### config.mk
export PLATFORM = ihp-sg13g2
export DESIGN_NAME = quantize_vec8
export DESIGN_NICKNAME = d
export VERILOG_FILES = /design/src/rtl/vq_pkg.sv /design/src/rtl/vq_round_sat.sv /design/src/rtl/quantize_vec8.sv
export SDC_FILE = /design/constraint.sdc
export NUM_CORES = 1
export LEC_CHECK = 0
export BUFFER_PORTS_ARGS = -buffer_cell sg13g2_buf_4
export CORE_ASPECT_RATIO = 0.9
export CORE_MARGIN = 18
export CORE_UTILIZATION = 67
export DETAILED_ROUTE_END_ITERATION = 10
export PLACE_DENSITY_LB_ADDON = 0.25
export REMOVE_ABC_BUFFERS = 1
export SKIP_CTS_REPAIR_TIMING = 1
export SYNTH_ARGS = -nofsm -noshare
export SYNTH_HDL_FRONTEND = slang
export SYNTH_HIERARCHICAL = 1
export SYNTH_SLANG_ARGS = --single-unit
### constraint.sdc
create_clock -name clk_i -period 5.65 [get_ports clk_i]
set_input_delay 1.13 -clock clk_i [delete_from_list [all_inputs] [get_ports clk_i]]
set_output_delay 1.13 -clock clk_i [all_outputs]
set_load 0.1 [all_outputs]
### src/rtl/vq_pkg.sv
`default_nettype none
// +-----------------------------------------------------------------------+
// | vq_pkg : constants shared by the vector quantizer and dequantizer     |
// | rev 1.0                                                               |
// +-----------------------------------------------------------------------+
package vq_pkg;
    localparam int VQ_SCALE   = 2408;
    localparam int VQ_RECIP   = 6967;
    localparam int VQ_FRAC    = 24;
    localparam int VQ_VEC_LEN = 8;
    localparam int VQ_QMIN    = -128;
    localparam int VQ_QMAX    = 127;
    localparam int VQ_PROD_W  = 48;
    localparam int VQ_CODE_W  = 8;

    typedef logic signed [VQ_CODE_W-1:0] vq_code_t;
endpackage
`default_nettype wire

### src/rtl/vq_round_sat.sv
`default_nettype none
// +-----------------------------------------------------------------------+
// | vq_round_sat : round-half-up shift and 8-bit saturation, with flag    |
// | rev 1.0                                                               |
// +-----------------------------------------------------------------------+
module vq_round_sat
    import vq_pkg::*;
#(
    parameter int IN_W = VQ_PROD_W,
    parameter int FRAC = VQ_FRAC
) (
    input  logic signed [IN_W-1:0] i_prod,
    output vq_code_t               o_code,
    output logic                   o_sat
);
    localparam logic signed [IN_W:0] c_half =
        {{(IN_W-FRAC+1){1'b0}}, 1'b1, {(FRAC-1){1'b0}}};
    localparam logic signed [IN_W:0] c_qmax = (IN_W+1)'(VQ_QMAX);
    localparam logic signed [IN_W:0] c_qmin = (IN_W+1)'(VQ_QMIN);

    logic signed [IN_W:0] w_sum;
    logic signed [IN_W:0] w_shift;

    // One guard bit keeps the rounding add from overflowing for any input
    assign w_sum   = {i_prod[IN_W-1], i_prod} + c_half;
    assign w_shift = w_sum >>> FRAC;

    always_comb begin
        o_sat  = 1'b0;
        o_code = w_shift[VQ_CODE_W-1:0];
        if (w_shift > c_qmax) begin
            o_sat  = 1'b1;
            o_code = vq_code_t'(VQ_QMAX);
        end else if (w_shift < c_qmin) begin
            o_sat  = 1'b1;
            o_code = vq_code_t'(VQ_QMIN);
        end
    end
endmodule
`default_nettype wire

### src/rtl/quantize_vec8.sv
`default_nettype none
// +-----------------------------------------------------------------------+
// | quantize_vec8 : int32 -> int8 vector quantizer, 2-cycle pipeline      |
// | rev 1.0                                                               |
// +-----------------------------------------------------------------------+
module quantize_vec8
    import vq_pkg::*;
#(
    parameter int VEC_LEN = VQ_VEC_LEN,
    parameter int RECIP   = VQ_RECIP,
    parameter int FRAC    = VQ_FRAC
) (
    input  logic               clk_i,
    input  logic               rstn_i,
    input  logic signed [31:0] din_i,
    input  logic               valid_i,
    output logic               valid_o,
    output logic signed [7:0]  dout_o,
    output logic [2:0]         idx_o,
    output logic               done_o,
    output logic [3:0]         sat_cnt_o
);
    logic signed [VQ_PROD_W-1:0] w_din_ext;
    logic signed [VQ_PROD_W-1:0] w_recip;
    logic signed [VQ_PROD_W-1:0] w_prod;
    vq_code_t                    w_code;
    logic                        w_sat;
    logic                        w_last;

    logic signed [VQ_PROD_W-1:0] r_p1;
    logic                        r_v1;
    logic                        r_valid;
    vq_code_t                    r_dout;
    logic [2:0]                  r_idx;
    logic                        r_done;
    logic [3:0]                  r_sat_cnt;
    logic [2:0]                  r_ecnt;
    logic [3:0]                  r_sacc;

    assign w_din_ext = VQ_PROD_W'(din_i);
    assign w_recip   = VQ_PROD_W'(RECIP);
    assign w_prod    = w_din_ext * w_recip;
    assign w_last    = (r_ecnt == 3'(VEC_LEN-1));

    vq_round_sat #(
        .IN_W (VQ_PROD_W),
        .FRAC (FRAC)
    ) u_round_sat (
        .i_prod (r_p1),
        .o_code (w_code),
        .o_sat  (w_sat)
    );

    always_ff @(posedge clk_i or negedge rstn_i) begin
        if (!rstn_i) begin
            r_p1 <= '0;
            r_v1 <= 1'b0;
        end else begin
            r_v1 <= valid_i;
            if (valid_i) begin
                r_p1 <= w_prod;
            end
        end
    end

    // Counter, accumulator and output registers only move on stage-2 valid cycles
    always_ff @(posedge clk_i or negedge rstn_i) begin
        if (!rstn_i) begin
            r_valid   <= 1'b0;
            r_dout    <= '0;
            r_idx     <= '0;
            r_done    <= 1'b0;
            r_sat_cnt <= '0;
            r_ecnt    <= '0;
            r_sacc    <= '0;
        end else begin
            r_valid <= r_v1;
            r_done  <= r_v1 && w_last;
            if (r_v1) begin
                r_dout <= w_code;
                r_idx  <= r_ecnt;
                if (w_last) begin
                    r_ecnt    <= '0;
                    r_sat_cnt <= r_sacc + {3'b000, w_sat};
                    r_sacc    <= '0;
                end else begin
                    r_ecnt <= r_ecnt + 3'd1;
                    r_sacc <= r_sacc + {3'b000, w_sat};
                end
            end
        end
    end

    assign valid_o   = r_valid;
    assign dout_o    = r_dout;
    assign idx_o     = r_idx;
    assign done_o    = r_done;
    assign sat_cnt_o = r_sat_cnt;
endmodule
`default_nettype wire

==> Word-level counts from Yosys, hierarchy flattened <==
Index checks and enable logic that the tools add are counted.
{ "word_totals": {"regBits": 71, "out_inout_bits": 17} }
{ "classes": {"n_addsub": 3, "mul": 1, "magnitude_cmp": 2, "eq_ne": 1, "n_mux": 6, "reduce_logical": 2} }
{ "ops": {"columns": ["operator", "n"], "rows": [
  ["$add A46 B25 Y47 const B", 1],
  ["$mul A32 B14 Y46 const B", 1],
  ["$gt A25 B8 Y1 const B", 1],
  ["$lt A25 B8 Y1 const B", 1],
  ["$mux W8", 2],
  ["$add A4 B1 Y4", 1],
  ["$mux W4", 1],
  ["$add A3 B1 Y3 const B", 1],
  ["$eq A3 B3 Y1 const B", 1],
  ["$mux W3", 1],
  ["$mux W1", 2],
  ["$reduce_and A2 Y1", 1],
  ["$logic_and A1 B1 Y1", 1]
]} }

==> Longest topological paths before layout <==
Gate-level depths: netlist (run 1).
{ "depth": {"depth_word": 6, "depth_mapped": 30, "ltp_nobuf": 21} }

==> By module <==
The synthesis (run 1) kept the hierarchy.
{ "modules_own_cells": {"columns": ["module", "n_inst", "cells_per_inst", "area_each_um2", "seq_area_each_um2"], "rows": [
  ["quantize_vec8", 1, 3779, 41105.6, 3429.2],
  ["vq_round_sat", 1, 51, 560.6, 0.0]
]} }

==> Least setup slack after synthesis (run 1) <==
OpenSTA, ideal clock, no wires.
{ "synth_timing": {"kind": "input to register", "start": "in din_i[18]", "end": "reg r_p1[43]", "t_arrival_ps": 4211, "required_ps": 5532, "setup_slack_ps": 1321, "cell_stages": 26, "cell_sequence": "buf_4 > buf_4 > buf_4 > nor2b_1 > xnor2_1 > xnor2_1 > xnor2_1 > buf_1 > mux2_1 > nor3_1 > or3_1 > buf_2 > nand2_1 > xnor2_1 > xnor2_1 > mux4_1 > a21o_1 > nor4_1 > a221oi_1 > o21ai_1 > nor2_2 > o21ai_1 > nand3_1 > a21oi_2 > xnor2_1 > mux2_1"} }
{ "synth_via": {"elab_chain_cells": 1} }
{ "synth_lines": {"columns": ["element", "line", "source"], "rows": [
  ["start: declaration", "quantize_vec8.sv:15", "input logic signed [31:0] din_i,"],
  ["$mul A32 B14 Y46", "quantize_vec8.sv:42", "assign w_prod = w_din_ext * w_recip;"],
  ["end signal: assignment", "quantize_vec8.sv:61", "r_p1 <= w_prod;"],
  ["end: declaration", "quantize_vec8.sv:30", "logic signed [VQ_PROD_W-1:0] r_p1;"]
]} }
Every way passes these cells.
A chain may end at the register's enable or synchronous reset.

==> Worst setup path after layout (run 1) <==
{ "layout_timing": {"start": "in din_i[16]", "end": "reg r_p1[43]"} }
The elaborated chain is that of the path after synthesis.

==> impl_metrics.ini, run 1 <==
[grt]
grt_max_degree = 9
grt_pass1_vias = 23960
grt_pass1_wl_um = 152800
overflow = 0
antenna_found_initial = 0
grtUsageTotal_pct = 15.71

[setup_path]
crit_slowest_cell = xnor2_1
critPathMostFrequentCell = o21ai_1
critPathRequiredTime_ns = 5.70
r2r_start = r_p1[44]$_DFFE_PN0P_
end_kind = flop
crit_type = in2reg
cp-startpoint = din_i[16]
cp_max_fo = 8
critPathArrivalTime_ns = 5.20
max_stage_delay_ns = 0.35
start_kind = primary input

[worst_hold_path]
min_from = sat_cnt_o[1]$_DFFE_PN0P_
hp-class = reg2reg

[pwr]
p_sw_share_pct = 55.26
p_switching_mw = 3.972
power_density_nw_per_um2 = 187.2
vdd_ir_drop_max_uv = 9035
p_comb_share_pct = 86.6
total_power_mw = 7.188
pwr-share-clk_pct = 2.7
p_leak_nw = 1383
p_seq_share_pct = 10.7
p_int_mw = 3.215

[run]
cap_violations = 0

[clocking]
insertion_delay_ns = 0.17
cts.clk_slew.worst_paths_ns = 0.03
cts_tree = done
cts_max_level = 3
clock-sinks = 47
ctsLongestPathBuffers = 2
cts-root-buf = buf_8
cts_buffers = 9

[floorplan]
core_area_um2 = 58020
pin_count = 52
dieArea_um2 = 78020
initial_core_util_pct = 68.34
fp-row-count = 60
fp.dieW_um = 292.4
n_tap_cell = 0
die_y_um = 266.8

[timing]
max_freq_mhz = 194.2
slew_viol_final = 0
min_period_ns = 5.150
rsz0062_at_grt = no
hold_viol = 0
drv_fanout = 0
tightest_slew_ns = 0.6043
fin_skew_ns = 0.001657
finalSetupTns_ns = 0
maxSlewHeadroom_pct = 75.90
setup_viol = 0
whs_ns = 0.2824
finalCritPeriodShare_pct = 91.16

[placed_design]
port_buffers = 51
place_congestion = 0.5869
dp_hpwl_um = 82770

[logic_synthesis]
synth_area_per_cell_um2 = 10.62
ys.warnings.count = 4
postSynthCellCount = 3734
netlist_area_um2 = 39650

[routing]
drt_drc_violations_left = 0
via_per_inst = 7.348
metal2_length_um = 42060
drt_pass1_iterations = 5
vias = 26380
drt-initial-drc-count = 2624
wl_metal3_um = 45440
totalWireLength_um = 97630
dr_wl_metal4_um = 8806
final_antenna_net_count = 0
post_drt_wl_per_cell_um = 27.19

[layout]
syn2layout_area_growth_pct = -3.153
antenna_cells = 0
drive_above_1_share_pct = 2.312
nets = 3626

[run_status]
status = completed
-- worst max-delay path: cells and delay by family --
kind | cells | cell delay [ns]
multiplexers | 1 | 0.10
AO/OA/AOI/OAI | 9 | 1.41
buffers and inverters | 4 | 0.53
XOR/XNOR | 4 | 0.85
AND/OR/NAND/NOR | 7 | 1.17
-- layer usage --
metal   global-route usage [%]  part of all wire, %
Metal5                  0.4281                  1.4
Metal3                   26.65                   47
Metal2                   36.05                   43
Metal4                  0.4929                  9.0
-- stage by stage --
step                      instance area, um2  cells  utilization, %  setup WS [ns]
final                                  38400   3590           66.18         0.4996
after global routing                   38400   3590           66.18        0.08591
after CTS                              38400   3590           66.18         0.6151
after detailed placement               38180   3580           65.81         0.4362
after global placement                 38180   3580           65.81         0.6306
after floorplan                        35280   3234               -          1.218
-- worst paths after layout --
kind	to	slack (ns)	depth (start not counted)
min in group asynchronous	dout_o[7]$_DFFE_PN0P_	1.16	1
min reg2reg	sat_cnt_o[1]$_DFFE_PN0P_	0.28	2
max reg2reg	r_sacc[2]$_DFFE_PN0P_	4.16	7
max in group asynchronous	r_ecnt[0]$_DFFE_PN0P_	3.97	3
min	sat_cnt_o[1]$_DFFE_PN0P_	0.28	2
max	r_p1[43]$_DFFE_PN0P_	0.50	25
-- layout make-up --
class / instances / area, um2
fill: 3245 / 19620
inverter: 76 / 415.5
multi-input combinational: 3111 / 32570
clock buffer: 9 / 212.3
timing repair buffer: 346 / 2899
clock inverter: 1 / 5.443
sequential: 47 / 2302
-- cell usage in the layout (no fill, tap or decap), types with 23 or more instances in the layout --
| master | count |
|---|---|
| a21o_1 | 108 |
| a21oi_1 | 294 |
| a221oi_1 | 107 |
| a22oi_1 | 86 |
| and2_1 | 96 |
| and3_1 | 35 |
| buf_1 | 285 |
| buf_4 | 51 |
| dfrbpq_1 | 47 |
| inv_1 | 76 |
| mux2_1 | 65 |
| nand2_1 | 351 |
| nand2b_1 | 112 |
| nand3_1 | 183 |
| nand3b_1 | 23 |
| nand4_1 | 79 |
| nor2_1 | 252 |
| nor2b_1 | 82 |
| nor3_1 | 89 |
| nor4_1 | 45 |
| o21ai_1 | 419 |
| or2_1 | 85 |
| or3_1 | 31 |
| xnor2_1 | 400 |
| xor2_1 | 119 |
-- power by group through the flow --
stage          sequential, mW  combinational (mW)  clock (mW)
2_1_floorplan           0.889                4.55           0
3_3_place_gp            0.773                5.87           0
3_5_place_dp            0.778                6.08           0
4_1_cts                 0.774                6.10       0.195
5_1_grt                 0.787                6.80       0.206
6_report                0.772                6.22       0.192
-- registers in the layout, summed over array words and instances, names as in the netlist --
name       flops
idx_o          3
r_ecnt         3
done_o         1
r_sacc         4
sat_cnt_o      4
valid_o        1
dout_o         8
r_p1          22
r_v1           1
Power figures use the tool's default switching activity.
==> run 2: changes to the inputs <==
- CORE_UTILIZATION: 67 -> 55
==> run 2 against run 1 <==
  * Sequential power is essentially flat
  * Combinational power is essentially flat
  * Design area grew 0.59%
  * Clock power grew 70%
  * Critical endpoint is now r_p1[39]$_DFFE_PN0P_
  * Highest routed layer unchanged
==> impl_metrics.ini, run 2 (synthesis results as in run 1) <==
[run_status]
status = completed

[timing]
finalSetupTns_ns = 0
slew_viol_final = 0
hold_viol = 0
rsz0062_at_grt = no
min_period_ns = 5.359
maxSlewHeadroom_pct = 69.75
tightest_slew_ns = 0.7584
drv_fanout = 0
fin_skew_ns = 0.003816
max_freq_mhz = 186.6
setup_viol = 0
finalCritPeriodShare_pct = 94.85

[setup_path]
crit_slowest_cell = a221oi_1
r2r_start = r_p1[38]$_DFFE_PN0P_
rr_worst_depth = 7
start_kind = primary input
cp_max_fo = 8
critical_path.cell_chain = buf_4 > buf_1 > xor2_1 > buf_1 > xnor2_1 > a221oi_1 > nor4_2 > and2_1 > nor2_1 > a221oi_1 > nor2_1 > xnor2_1 > xnor2_1 > xor2_1 > nor2b_1 > nand2_1 > nor3_1 > a21oi_1 > o21ai_1 > a21oi_1 > o21ai_1 > xor2_1 > mux2_1
critPathArrivalTime_ns = 5.40
crit_family = simple AND/OR/NAND/NOR gates
critPathRequiredTime_ns = 5.69
cp-startpoint = din_i[16]
reg2reg_to = r_sacc[2]$_DFFE_PN0P_
end_kind = flop
crit_type = in2reg
reg2reg_slack_ns = 4.20
max_stage_delay_ns = 0.40
cp_num_buf_inv = 3

[routing]
dr_wl_metal4_um = 6410
wl_metal3_um = 48120
vias = 26040
totalWireLength_um = 99170
drt_pass1_iterations = 5
post_drt_wl_per_cell_um = 27.58
via_per_inst = 7.242
metal2_length_um = 44120
final_antenna_net_count = 0
drt_drc_violations_left = 0
drt-initial-drc-count = 2320
top_layer_used = Metal5

[grt]
antenna_found_initial = 0
grtUsageTotal_pct = 13.51
grt_max_degree = 9
grt_pass1_wl_um = 155500
overflow = 0
grt_pass1_vias = 24130

[clocking]
cts_max_level = 3
cts_buffers = 9
cts.clk_slew.worst_paths_ns = 0.02
cts_tree = done
insertion_delay_ns = 0.16
ctsLongestPathBuffers = 2
clock-sinks = 47
cts-root-buf = buf_16

[floorplan]
initial_core_util_pct = 55.38
fp-row-count = 67
die_y_um = 290.7
n_tap_cell = 0
dieArea_um2 = 92750
core_area_um2 = 71600
pin_count = 52
fp.dieW_um = 319.0

[pwr]
power_density_nw_per_um2 = 189.9
vdd_ir_drop_max_uv = 14060
total_power_mw = 7.334
p_leak_nw = 2198

[layout]
largest-register = r_p1
drive_above_1_share_pct = 2.197
mostFrequentLayoutCell = o21ai_1
layout_common_cells = o21ai_1, xnor2_1, nand2_1
largest_reg_flops = 22
antenna_cells = 0
nets = 3631
syn2layout_area_growth_pct = -2.585

[run]
cap_violations = 0

[placed_design]
place_congestion = 0.5638
port_buffers = 51
dp_hpwl_um = 83860

[worst_hold_path]
hold_depth = 2
hp-class = reg2reg
min_from = sat_cnt_o[3]$_DFFE_PN0P_
hold-path-endpoint = sat_cnt_o[3]$_DFFE_PN0P_
-- run 2: cell types whose count changed in the layout (fill, tap and decap cells not counted), sizes merged --
cell / before / now
buf: 355 / 360
-- run 2: through the flow --
step	hold WS, ns	setup WS [ns]	std cells	util (%)	area (um2)
final	0.2817	0.2910	3595	53.95	38630
after CTS	0.2873	0.4942	3595	53.95	38630
after global placement	0.2749	0.4494	3585	53.37	38210
after detailed placement	0.2800	0.3153	3585	53.37	38210
after global routing	0.3021	0.07895	3595	53.95	38630
after floorplan	0.2787	1.218	3234	-	35280
-- run 2: routing by layer --
| layer | vias to the layer above | GRT usage [%] |
|---|---|---|
| Metal1 | 12560 | - |
| Metal2 | 12070 | 30.77 |
| Metal4 | 47 | 0.4477 |
| Metal3 | 1358 | 23.50 |
| Metal5 | - | 0.05149 |
-- run 2: worst reg2reg max path, stage delays in order, from the launching register on --
cell      delay, ns
dfrbpq_1       0.21
nand4_1        0.18
nor4_2         0.27
o21ai_1        0.15
mux2_2         0.22
nand3_1        0.07
xor2_1         0.14
o21ai_1        0.09
-- run 2: layout make-up --
class | count | area (um2)
timing repair buffer | 351 | 2928
sequential | 47 | 2302
inverter | 76 | 415.5
fill | 4412 | 32970
clock buffer | 9 | 408.2
clock inverter | 1 | 5.443
multi-input combinational | 3111 | 32570
-- run 2: how the worst max path moves through the flow --
stage | endpoint | slack, ns | depth (start not counted)
global placement | r_p1[39]$_DFFE_PN0P_ | 0.45 | 25
global route | r_p1[39]$_DFFE_PN0P_ | 0.08 | 23
finish | r_p1[39]$_DFFE_PN0P_ | 0.29 | 23
floorplan | r_p1[43]$_DFFE_PN0P_ | 1.22 | 21
CTS | r_p1[39]$_DFFE_PN0P_ | 0.49 | 23
detailed placement | r_p1[39]$_DFFE_PN0P_ | 0.32 | 23
-- run 2: where the power goes --
part / switching (mW) / total (mW) / internal [mW]
clock network: 0.0927 / 0.326 / 0.232
registers: 0.0721 / 0.774 / 0.701
logic: 3.84 / 6.23 / 2.40
